<file path="config.mk">
export PLATFORM = asap7
export DESIGN_NAME = mem_bus_unit
export DESIGN_NICKNAME = d
export VERILOG_FILES = /design/src/rtl/mem_bus_unit_pkg.sv /design/src/rtl/mem_bus_watchdog.sv /design/src/rtl/mem_bus_unit.sv
export SDC_FILE = /design/constraint.sdc
export NUM_CORES = 1
export LEC_CHECK = 0
export ABC_AREA = 0
export BUFFER_PORTS_ARGS = -buffer_cell BUFx2_ASAP7_75t_R
export CAP_MARGIN = 0
export CELL_PAD_IN_SITES_DETAIL_PLACEMENT = 1
export CELL_PAD_IN_SITES_GLOBAL_PLACEMENT = 1
export CORE_ASPECT_RATIO = 0.5
export CORE_MARGIN = 3
export CORE_UTILIZATION = 37
export CORNER = BC
export DETAILED_ROUTE_END_ITERATION = 16
export GPL_ROUTABILITY_DRIVEN = 0
export GPL_TIMING_DRIVEN = 0
export PLACE_DENSITY_LB_ADDON = 0.2
export SKIP_LAST_GASP = 1
export SLEW_MARGIN = 20
export SYNTH_ARGS = -nofsm -noshare
export SYNTH_HDL_FRONTEND = slang
export SYNTH_HIERARCHICAL = 1
export SYNTH_MINIMUM_KEEP_SIZE = 0
export SYNTH_SLANG_ARGS = --single-unit
</file>
<file path="constraint.sdc">
# times in ps, capacitances in fF
create_clock -name clk -period 210 [get_ports clk]
set_input_delay 10.5 -clock clk [delete_from_list [all_inputs] [get_ports clk]]
set_output_delay 10.5 -clock clk [all_outputs]
set_load 3 [all_outputs]
</file>
<file path="src/rtl/mem_bus_unit_pkg.sv">
// mem_bus_unit_pkg
// Shared types and constants for the memory bus unit.
//   mem_bus_state_t  : transaction FSM states
//   MEMBUS_ADDR_W    : default address width
//   MEMBUS_DATA_W    : default data width
//   MEMBUS_ERR_RDATA : read data returned when a read is aborted by the watchdog
package mem_bus_unit_pkg;

  localparam int MEMBUS_ADDR_W = 16;
  localparam int MEMBUS_DATA_W = 8;

  localparam logic [MEMBUS_DATA_W-1:0] MEMBUS_ERR_RDATA = 8'hFF;

  typedef enum logic [1:0] {
    IDLE    = 2'd0,
    WAIT_RD = 2'd1,
    WAIT_WR = 2'd2,
    HOLD_RD = 2'd3
  } mem_bus_state_t;

endpackage

</file>
<file path="src/rtl/mem_bus_watchdog.sv">
// mem_bus_watchdog
// Wait-state watchdog used when MEM_BUS_TIMEOUT_EN is defined.
// Ports:
//   clk, rst_n  : clock, synchronous active-low reset
//   clr         : zero the counter (transaction entering a wait state)
//   en          : count this cycle (transaction is waiting)
//   expired     : this is the TIMEOUT-th waiting cycle; abort at its end
module mem_bus_watchdog #(
  parameter int unsigned TIMEOUT = 15
) (
  input  logic clk,
  input  logic rst_n,
  input  logic clr,
  input  logic en,
  output logic expired
);

  localparam int CW = $clog2(TIMEOUT + 1);

  logic [CW-1:0] cnt_q, cnt_d;

  // Counter is 0 in the first wait cycle, so it reads TIMEOUT-1 in the last.
  assign expired = en && (cnt_q == CW'(TIMEOUT - 1));

  always_comb begin
    cnt_d = cnt_q;
    if (clr)                 cnt_d = '0;
    else if (en && !expired) cnt_d = cnt_q + 1'b1;
  end

  always_ff @(posedge clk) begin
    if (!rst_n) cnt_q <= '0;
    else        cnt_q <= cnt_d;
  end

endmodule

</file>
<file path="src/rtl/mem_bus_unit.sv">
// mem_bus_unit
// Bridges the control sequencer's memory strobes to the external memory port:
// latches the address, runs one read or write per memory window, absorbs
// wait states and holds read data on the internal bus for the rest of the
// read window.
// Optional build macro: MEM_BUS_TIMEOUT_EN (wait-state watchdog, aborts after
// TIMEOUT wait cycles with error set and read data MEMBUS_ERR_RDATA).
// Ports:
//   clk, rst_n              : clock, synchronous active-low reset
//   addr_bus, address_read  : address source and its load strobe
//   mem_enable, data_in,
//   data_out                : memory window and its direction (read / write)
//   bus_in                  : write data from the internal bus
//   bus_out, bus_out_en     : registered read data and its bus drive enable
//   stall                   : request outstanding and not acknowledged
//   error                   : sticky direction/timeout error
//   ext_addr, ext_wdata,
//   ext_we, ext_req         : external memory request
//   ext_ack, ext_rdata      : external memory acknowledge and read data
module mem_bus_unit
  import mem_bus_unit_pkg::*;
#(
  parameter int          ADDR_W  = MEMBUS_ADDR_W,
  parameter int          DATA_W  = MEMBUS_DATA_W,
  parameter int unsigned TIMEOUT = 15
) (
  input  logic              clk,
  input  logic              rst_n,
  input  logic [ADDR_W-1:0] addr_bus,
  input  logic              address_read,
  input  logic              mem_enable,
  input  logic              data_in,
  input  logic              data_out,
  input  logic [DATA_W-1:0] bus_in,
  output logic [DATA_W-1:0] bus_out,
  output logic              bus_out_en,
  output logic              stall,
  output logic              error,
  output logic [ADDR_W-1:0] ext_addr,
  output logic [DATA_W-1:0] ext_wdata,
  output logic              ext_we,
  output logic              ext_req,
  input  logic              ext_ack,
  input  logic [DATA_W-1:0] ext_rdata
);

  mem_bus_state_t    state_q, state_d;
  logic [ADDR_W-1:0] addr_q, addr_d;
  logic [DATA_W-1:0] wdata_q, wdata_d;
  logic [DATA_W-1:0] rdata_q, rdata_d;
  logic              err_q, err_d;

  logic req_rd, req_wr, bad_dir;
  logic st_idle, in_wait;
  logic wd_clr, wd_expired;

  assign req_rd  = mem_enable & data_in & ~data_out;
  assign req_wr  = mem_enable & data_out & ~data_in;
  assign bad_dir = mem_enable & (data_in == data_out);

  // The cycle that closes a read hold behaves as IDLE so the sequencer can
  // load a new address or start a write without a dead cycle.
  assign st_idle = (state_q == IDLE) || (state_q == HOLD_RD && !req_rd);
  assign in_wait = (state_q == WAIT_RD) || (state_q == WAIT_WR);

`ifdef MEM_BUS_TIMEOUT_EN
  mem_bus_watchdog #(.TIMEOUT(TIMEOUT)) u_wdog (
    .clk     (clk),
    .rst_n   (rst_n),
    .clr     (wd_clr),
    .en      (in_wait),
    .expired (wd_expired)
  );
`else
  logic unused_wdog;
  assign wd_expired  = 1'b0;
  assign unused_wdog = |{TIMEOUT, wd_clr};
`endif

  // Next state and datapath registers
  always_comb begin
    state_d = state_q;
    addr_d  = addr_q;
    wdata_d = wdata_q;
    rdata_d = rdata_q;
    err_d   = err_q | bad_dir;
    wd_clr  = 1'b0;

    case (state_q)
      WAIT_RD: begin
        if (ext_ack) begin
          rdata_d = ext_rdata;
          state_d = HOLD_RD;
        end else if (wd_expired) begin
          rdata_d = DATA_W'(MEMBUS_ERR_RDATA);
          err_d   = 1'b1;
          state_d = HOLD_RD;
        end
      end
      WAIT_WR: begin
        if (ext_ack) begin
          state_d = IDLE;
        end else if (wd_expired) begin
          err_d   = 1'b1;
          state_d = IDLE;
        end
      end
      default: ;
    endcase

    if (st_idle) begin
      if (address_read) addr_d = addr_bus;
      if (req_rd) begin
        if (ext_ack) begin
          rdata_d = ext_rdata;
          state_d = HOLD_RD;
        end else begin
          state_d = WAIT_RD;
          wd_clr  = 1'b1;
        end
      end else if (req_wr) begin
        wdata_d = bus_in;
        if (ext_ack) begin
          state_d = IDLE;
        end else begin
          state_d = WAIT_WR;
          wd_clr  = 1'b1;
        end
      end else begin
        state_d = IDLE;
      end
    end
  end

  always_ff @(posedge clk) begin
    if (!rst_n) begin
      state_q <= IDLE;
      addr_q  <= '0;
      wdata_q <= '0;
      rdata_q <= '0;
      err_q   <= 1'b0;
    end else begin
      state_q <= state_d;
      addr_q  <= addr_d;
      wdata_q <= wdata_d;
      rdata_q <= rdata_d;
      err_q   <= err_d;
    end
  end

  // Outputs; strobes are gated by rst_n so a reset drops them immediately.
  always_comb begin
    ext_req    = 1'b0;
    ext_we     = 1'b0;
    ext_wdata  = wdata_q;
    bus_out_en = 1'b0;
    if (rst_n) begin
      ext_req    = in_wait || (st_idle && (req_rd || req_wr));
      ext_we     = (state_q == WAIT_WR) || (st_idle && req_wr);
      bus_out_en = (state_q == HOLD_RD) && req_rd;
    end
    // Write data is passed straight through in the request cycle.
    if (st_idle && req_wr) ext_wdata = bus_in;
  end

  assign stall    = ext_req & ~ext_ack;
  assign ext_addr = addr_q;
  assign bus_out  = rdata_q;
  assign error    = err_q;

endmodule

</file>
==> impl_metrics.ini, run 1 <==
[timing]
rsz0062_at_grt = yes
fin_crit_sh_pct = 99.25
finClkSkew_ps = 2.103
finalSetupViolations = 0
period_minus_slack_ps = 208.4
fin_tns_setup_ps = 0
final_max_slew_viol_count = 0
max_slew.worst_pin.slew_ps = 56.83
hold_viol = 0
max-slew-margin-rel_pct = 82.24
fmax_mhz = 4798

[synthesis]
ys_seq_elements = 35
synth_cell_types = 25
synth_comb_area_leader = compound AO/OA/AOI/OAI gates
synth_adder_area_share_pct = 0.5481
synth_compound_area_share_pct = 23.02
syn_inst = 188
synth_fp_nets = 227
async_flop_share_pct = 0
synthFlopType = DFFHQNx1
synthXorXnorAreaFrac_pct = 1.340
synth_common_cells = INVx1, DFFHQNx1, OA211x2, OR3x1, OA21x2
synth_top_area_share_pct = 42.63
synth_seq_area_share_pct = 42.63
synthTopCellsByArea = DFFHQNx1, OA211x2, OR3x1, INVx1, OA21x2
synth_top_area_cell = DFFHQNx1
ys.warnings.count = 32
synthSimpleGateAreaFrac_pct = 20.46
syn_area_sq_um = 23.94
yosysMostFrequentCell = INVx1
postSynthAreaPerCell_sq_um = 0.1273

[clocking]
clk-insertion-delay-late_ps = 41
cts_root_buffer = BUFx4
cts_tree = done
path_clk_slew_ps = 17
clock-sinks = 35
clk_path_buf_depth = 2
cts_buffers = 5
htree_levels = 2

[floorplanning]
die_area_sq_um = 203.1
rows = 20
die_width_microns = 17.38
io_pins = 76
design.core.area_sq_um = 61.24
die_y_microns = 11.69
initial_core_util_pct = 39.09

[detailed_routing]
vias = 2116
vias_per_cell = 6.169
drt_wl_total_microns = 748
drc = 0
wl_per_cell_microns = 2.181
antenna_left = 0
drt_iter0_markers = 38
drt_first_pass_iters = 2

[final_layout]
num_antenna_cells = 0
area_growth_pct = 44.76
final_util_pct = 56.60
drive_gt1_share_pct = 63.37
final_cells = 343
final_nets = 341

[place]
dp_hpwl_microns = 578.3
portBuffers = 74
placed_cells = 302

[setup_path]
r2r-start = state_q[1]$_SDFFE_PN0P_
rr_worst_depth = 7
end_kind = output port
critical_path_class = reg -> out
worst_ep_required_time_ps = 200
crit_arrival_ps = 198
ff2ff_setup_slack_ps = 23
r2r_end = ext_addr[12]$_SDFFE_PN0P_
cp-start-kind = flop
cp_max_fo = 8

[hold_path]
min_to = ext_addr[9]$_SDFFE_PN0P_
min_from = addr_bus[9]
min_path_cells = 3
min_path_type = in -> reg

[global_route]
grt_pass1_wl_microns = 1124
grt_pass1_vias = 2178
grt-ovfl-total = 0
grt_usage_pct = 4.393
grt_max_degree = 19

[power]
total_power_uw = 707.1
cellLeakagePower_nw = 23.56
powerDensity_nw_per_um2 = 20400
ir_drop_mv = 6.768

[status]
status = finished clean

[job]
drv_cap = 0
-- layout make-up --
cell class                      instances  area [sq um]
Multi-Input combinational cell        104         10.88
Inverter                               36         1.575
Timing Repair Buffer                  109         8.558
Sequential cell                        35         10.22
Tap cell                               40         1.166
Buffer                                 11         1.079
Clock buffer                            8         1.181
Fill cell                             481         26.58
-- power breakdown --
part	internal (mW)	switching, mW	total (mW)	leakage, nW
registers	0.277	0.00594	0.283	5.72
clock network	0.143	0.0915	0.235	1.01
logic	0.102	0.0875	0.189	16.8
total	0.522	0.185	0.707	23.6
-- worst max-delay path by stage --
stage / from / endpoint / slack [ps] / cells after the start
global route: state_q[0]$_SDFFE_PN0P_ / ext_wdata[0] / -4 / 5
detailed placement: state_q[0]$_SDFFE_PN0P_ / ext_wdata[2] / 27 / 5
CTS: state_q[1]$_SDFFE_PN0P_ / ext_wdata[7] / -0.6 / 6
finish: state_q[0]$_SDFFE_PN0P_ / ext_wdata[0] / 2 / 5
global placement: state_q[0]$_SDFFE_PN0P_ / ext_wdata[4] / 28 / 5
floorplan: state_q[1]$_SDFFE_PN0P_ / ext_addr[10]$_SDFFE_PN0P_ / 39 / 7
-- metrics by stage --
step / setup WS (ps) / hold slack, ps / cell area [sq um]
2_1_floorplan: 38.53 / 21.58 / 23.94
3_3_place_gp: 27.70 / 33.08 / 30.50
3_5_place_dp: 27.06 / 33.18 / 30.50
4_1_cts: -0.5644 / 0.06680 / 34.73
5_1_grt: -4.435 / 1.081 / 34.66
6_report: 1.570 / 1.433 / 34.66
-- worst max-delay path, stage by stage, from the launching register on --
cell	delay (ps)
DFFHQNx2	46
XOR2x2	26
OR3x2	33
OR2x2	22
OA21x2	14
BUFx6f	13
-- metal layers --
layer  vias to the layer above  track usage (%)  routed length (microns)
M5                           0            2.731                       82
M1                         859                -                        -
M7                           -                0                        0
M2                        1091            7.895                      271
M4                          49            3.560                       99
M6                           0                0                        0
M3                         117            7.690                      296
-- what timing repair did --
action                                  in CTS  in global routing
hold buffers                                32                  1
endpoints found under the setup margin       9                  9
pin swaps                                   10                  6
setup buffers                                2                  0
endpoints found under the hold margin       18                  1
resized for setup                           18                  0
-- cells in the final DEF, fill, tap and decap left out, types with 5 or more instances in the layout --
master and count:
DFFHQNx1 34, OA211x2 34, OR3x1 26, OR2x2 8
INVx1 36, BUFx4 5, BUFx6f 9, OA21x2 10
BUFx2 107, NOR2x1 5
-- flip-flops by register name, summed over array words and instances, names as in the netlist --
register  cells
state_q       2
wdata_q       8
error         1
bus_out       8
ext_addr     16
-- kinds of logic (layout without fill, tap and decap cells) --
family / count (synthesis) / count (layout)
buffers and inverters: 49 / 164
AND/OR/NAND/NOR: 52 / 52
XOR/XNOR: 2 / 2
AO/OA/AOI/OAI: 49 / 49
adder cells (fa/ha/maj): 1 / 1
flip-flops: 35 / 35
Note: power is estimated with default switching activity, not from simulation.
==> run 2: changes to the inputs <==
--- a/config.mk
+++ b/config.mk
@@ -18,6 +18,7 @@
 export GPL_ROUTABILITY_DRIVEN = 0
 export GPL_TIMING_DRIVEN = 0
 export PLACE_DENSITY_LB_ADDON = 0.2
+export SETUP_SLACK_MARGIN = 40.0
 export SKIP_LAST_GASP = 1
 export SLEW_MARGIN = 20
 export SYNTH_ARGS = -nofsm -noshare
==> run 2 against run 1 <==
Against the previous run:
- sequential share of layout area down 1.4 points
- via count up 3.3%
- hold slack worse by 0.48 ps
- maximum frequency down 0.69%
- clock power down 21%
- highest routed layer unchanged
==> impl_metrics.ini, run 2 (synthesized netlist as in run 1, its figures left out) <==
[final_layout]
final_cell_mix = BUFx2, INVx1, OA211x2, DFFHQNx1, OR3x1
mostFrequentLayoutCell = BUFx2
fillers = 462
drive_gt1_share_pct = 66.04
largest_reg_flops = 16
area_growth_pct = 52.19
final_nets = 357
num_antenna_cells = 0
seqCellArea_sq_um = 10.22
multiInputGateArea_sq_um = 10.99

[detailed_routing]
drc = 0
drt_wl_total_microns = 776
vias_per_cell = 6.103
drt_first_pass_iters = 2
antenna_left = 0
drt_iter0_markers = 43
wl_per_cell_microns = 2.168
vias = 2185

[power]
internal_power_uw = 491.0
switching_share_pct = 27.13
pwr-share-comb_pct = 30.3
powerDensity_nw_per_um2 = 18500
ir_drop_mv = 6.624
p_sw_uw = 182.8
seqPwrFrac_pct = 42.1
clockPowerShare_pct = 27.6
cellLeakagePower_nw = 26.15

[floorplanning]
io_pins = 76
die_y_microns = 11.69
rows = 20
die_width_microns = 17.38
initial_core_util_pct = 39.09
design.core.area_sq_um = 61.24
die_area_sq_um = 203.1

[clocking]
htree_levels = 2
cts_root_buffer = BUFx4
clk-insertion-delay-late_ps = 41
cts_buffers = 5
cts_tree = done
clk_path_buf_depth = 2
clock-sinks = 35
path_clk_slew_ps = 16

[timing]
final_max_slew_viol_count = 0
finalSetupViolations = 0
fmax_mhz = 4765
rsz0062_at_grt = yes
max-slew-margin-rel_pct = 89.29
max_slew.worst_pin.slew_ps = 34.27
setup_ws_ps = 0.1216
fin_crit_sh_pct = 99.94
hold_viol = 0
fin_hold_ws_ps = 0.9505
period_minus_slack_ps = 209.9
finClkSkew_ps = 1.789

[place]
dp_hpwl_microns = 573.9
place_ws_ps = 26.90
portBuffers = 74

[job]
drv_cap = 0

[global_route]
grt-ovfl-total = 0
grt_pass1_wl_microns = 1121
grt_usage_pct = 4.375
grt_pass1_vias = 2152
grt_max_degree = 11

[setup_path]
worst_ep_required_time_ps = 200
cp_max_fo = 8
crit_arrival_ps = 199
end_kind = output port
critical_path_class = reg -> out
cp-start-kind = flop

[hold_path]
min_path_type = in -> reg

[status]
status = finished clean
-- run 2: cell count changes in the layout (fill, tap and decap cells not counted), sizes merged --
| cell | before | now |
|---|---|---|
| BUF | 128 | 143 |
-- run 2: layout make-up --
type	count	share of cell area, %
timing repair buffer	123	27.89
multi-input combinational	104	30.17
clock buffer	7	2.361
sequential	35	28.05
inverter	36	4.362
tap	40	3.201
buffer	13	3.962
-- run 2: timing repair --
action	CTS	global route
endpoints found under the setup margin	30	36
gates resized for setup	25	16
hold buffers	19	14
cloned	1	1
pin swaps	11	7
setup buffers	4	10
hold endpoints to repair	18	14
-- run 2: power by group through the flow --
stage / combinational [mW] / sequential (mW) / clock, mW
global route: 0.215 / 0.284 / 0.196
floorplan: 0.114 / 0.292 / 0
finish: 0.204 / 0.283 / 0.186
CTS: 0.191 / 0.284 / 0.188
detailed placement: 0.168 / 0.292 / 0
global placement: 0.166 / 0.292 / 0
-- run 2: final timing paths --
| path | start | slack, ps | endpoint | depth (start not counted) |
|---|---|---|---|---|
| setup / recovery | state_q[1]$_SDFFE_PN0P_ | 0.1 | ext_wdata[0] | 6 |
| hold / removal | addr_bus[6] | 1 | ext_addr[6]$_SDFFE_PN0P_ | 3 |
| setup reg to reg | state_q[1]$_SDFFE_PN0P_ | 19 | ext_addr[9]$_SDFFE_PN0P_ | 9 |
| hold reg to reg | bus_out[2]$_SDFF_PN0_ | 52 | bus_out[2]$_SDFF_PN0_ | 2 |
-- run 2: metal layers --
layer	up-vias	routed length [microns]	track usage, %
M1	890	-	-
M2	1136	265	7.821
M3	109	327	7.645
M4	50	100	3.656
M5	0	82	2.671
M6	0	0	0
M7	-	0	0
-- run 2: critical path: stages (launching register included) --
cell	delay [ps]
DFFHQNx1	40
BUFx6f	14
XOR2x2	22
OR3x2	33
OR2x2	21
OA21x2	14
BUFx6f	13
-- run 2: per-stage QoR --
step | utilization, % | TNS, ps | power [mW] | area [sq um] | instances
final | 59.50 | 0 | 0.6739 | 36.44 | 358
after global routing | 59.50 | -48.06 | 0.6946 | 36.44 | 358
after CTS | 55.43 | 0 | 0.6626 | 33.94 | 333
after detailed placement | 49.81 | 0 | 0.4605 | 30.50 | 302
after global placement | 49.81 | 0 | 0.4584 | 30.50 | 302
after floorplan | - | 0 | 0.4060 | 23.94 | 188
==> run 3: changes to the inputs <==
--- a/config.mk
+++ b/config.mk
@@ -12,7 +12,7 @@
 export CELL_PAD_IN_SITES_GLOBAL_PLACEMENT = 1
 export CORE_ASPECT_RATIO = 0.5
 export CORE_MARGIN = 3
-export CORE_UTILIZATION = 37
+export CORE_UTILIZATION = 40
 export CORNER = BC
 export DETAILED_ROUTE_END_ITERATION = 16
 export GPL_ROUTABILITY_DRIVEN = 0
==> constraint.sdc (replaced) <==
# times in ps, capacitances in fF
create_clock -name clk -period 260 [get_ports clk]
set_input_delay 13 -clock clk [delete_from_list [all_inputs] [get_ports clk]]
set_output_delay 13 -clock clk [all_outputs]
set_load 3 [all_outputs]
==> run 3 against run 2 <==
Against the previous run:
- critical path depth stayed put
- total power is 21% lower
- wire length is 1.5% lower
- clock-buffer cell count is 1 lower
- register-to-register slack better by 48 ps
- sequential share of layout area is 2.5 points higher
- setup slack better by 44 ps
- cell count is 7.0% lower
- global-route usage is 0.13 points higher
- hold slack better by 0.47 ps
- clock power is 17% lower
- combinational power is 28% lower
- largest cell class is now multi-input combinational cells
- highest routed layer unchanged
==> impl_metrics.ini, run 3 (synthesized netlist as in run 1, its figures left out) <==
[setup_path]
slowest_delay_ps = 40
rr_worst_depth = 8
cp_cell_sequence = BUFx6f -> XOR2x2 -> OR3x2 -> OR2x2 -> OA21x2 -> BUFx3
worst_ep_required_time_ps = 247
cp_num_cells = 6
slowest_stage = DFFHQNx1
crit_end = ext_wdata[4]
cp-start-kind = flop
crit_arrival_ps = 203
end_kind = output port
ff2ff_setup_slack_ps = 67
r2r-start = state_q[1]$_SDFFE_PN0P_
critPathLaunch = state_q[1]$_SDFFE_PN0P_
cp_max_fo = 8
critical_path_class = reg -> out
crit_buf_inv = 2
r2r_end = ext_addr[15]$_SDFFE_PN0P_
cp_top_family = simple AND/OR/NAND/NOR gates

[detailed_routing]
drc = 0
wl_per_cell_microns = 2.294
drt_iter0_markers = 39
antenna_left = 0
vias = 2143
drt_first_pass_iters = 2
vias_per_cell = 6.435
drt_wl_total_microns = 764

[power]
p_sw_uw = 152.0
powerDensity_nw_per_um2 = 15850
total_power_uw = 529.8
cellLeakagePower_nw = 22.66
switching_share_pct = 28.68
internal_power_uw = 377.8
seqPwrFrac_pct = 43.1
clockPowerShare_pct = 29.2
ir_drop_mv = 7.497
pwr-share-comb_pct = 27.7

[floorplanning]
die_y_microns = 11.47
rows = 19
initial_core_util_pct = 42.78
io_pins = 76
die_width_microns = 16.94
die_area_sq_um = 194.3
design.core.area_sq_um = 55.96

[final_layout]
final_cell_mix = BUFx2, INVx1, OA211x2, DFFHQNx1, OR3x1
drive_gt1_share_pct = 62.37
largest_reg_flops = 16
mostFrequentLayoutCell = BUFx2
area_growth_pct = 39.59
num_antenna_cells = 0
final_util_pct = 59.72
final_nets = 333

[global_route]
grt_pass1_wl_microns = 1105
grt-ovfl-total = 0
grt_max_degree = 13
grt_pass1_vias = 2141
grt_usage_pct = 4.506

[timing]
fin_crit_sh_pct = 82.89
hold_viol = 0
finalSetupViolations = 0
fmax_mhz = 4640
period_minus_slack_ps = 215.5
max-slew-margin-rel_pct = 82.06
max_slew.worst_pin.slew_ps = 57.39
fin_tns_setup_ps = 0
rsz0062_at_grt = yes
finClkSkew_ps = 1.909
final_max_slew_viol_count = 0
setup_ws_ps = 44.48

[clocking]
path_clk_slew_ps = 18
clk_path_buf_depth = 2
cts_buffers = 5
cts_tree = done
cts_root_buffer = BUFx4
clk-insertion-delay-late_ps = 41
htree_levels = 2
clock-sinks = 35

[job]
drv_cap = 0

[place]
place_ws_ps = 73.30
dp_hpwl_microns = 581.9
portBuffers = 74

[hold_path]
min_path_type = in -> reg

[status]
status = finished clean
-- run 3: cell count changes in the layout (fill, tap and decap cells not counted), sizes merged --
cell  change
INV       +2
BUF      -25
-- run 3: stage by stage --
step / instance area [sq um] / hold WS [ps] / instances
after detailed placement: 30.44 / 35.69 / 300
after global routing: 33.42 / -0.5385 / 333
final: 33.42 / 1.419 / 333
after global placement: 30.44 / 35.54 / 300
after CTS: 32.86 / 0.7893 / 327
after floorplan: 23.94 / 24.08 / 188
-- run 3: worst min path at each step --
stage / startpoint / endpoint / slack [ps] / depth (start not counted)
5_1_grt: addr_bus[7] / ext_addr[7]$_SDFFE_PN0P_ / -0.5 / 3
3_5_place_dp: addr_bus[0] / ext_addr[0]$_SDFFE_PN0P_ / 36 / 2
3_3_place_gp: addr_bus[10] / ext_addr[10]$_SDFFE_PN0P_ / 36 / 2
6_report: mem_enable / error$_SDFF_PN0_ / 1 / 3
4_1_cts: addr_bus[10] / ext_addr[10]$_SDFFE_PN0P_ / 0.8 / 3
2_1_floorplan: addr_bus[0] / ext_addr[0]$_SDFFE_PN0P_ / 24 / 1
-- run 3: power groups by stage --
stage	combinational (mW)	clock (mW)	sequential, mW
final	0.147	0.155	0.229
after global placement	0.134	0	0.236
after floorplan	0.0924	0	0.236
after detailed placement	0.136	0	0.236
after CTS	0.144	0.157	0.229
after global routing	0.153	0.164	0.229
-- run 3: repair_timing --
item / 4_1_cts / 5_1_grt
gates cloned: 0 / 0
setup endpoints to repair: 9 / 8
setup buffers: 3 / 0
hold buffers: 16 / 6
pin swaps: 1 / 10
gates resized for setup: 4 / 8
hold endpoints to repair: 16 / 6
-- run 3: final cells by class --
class | count | area [sq um]
Tap cell | 38 | 1.108
Clock inverter | 2 | 0.1750
Timing Repair Buffer | 99 | 7.377
Fill cell | 458 | 22.54
Inverter | 36 | 1.575
Sequential cell | 35 | 10.22
Clock buffer | 6 | 0.7436
Buffer | 13 | 1.341
Multi-Input combinational cell | 104 | 10.88
-- run 3: worst min-delay path: stages --
cell and delay (ps):
BUFx2 14, AO21x1 16, AND2x2 13
-- run 3: routing by layer --
layer  up-vias  part of all wire (%)  track usage (%)  wire length, microns
M7           -                     0                0                     0
M6           0                     0                0                     0
M5           0                    12            3.408                    94
M4          51                    14            3.917                   107
M3         123                    41            7.843                   313
M2        1126                    33            7.370                   249
M1         843                     -                -                     -
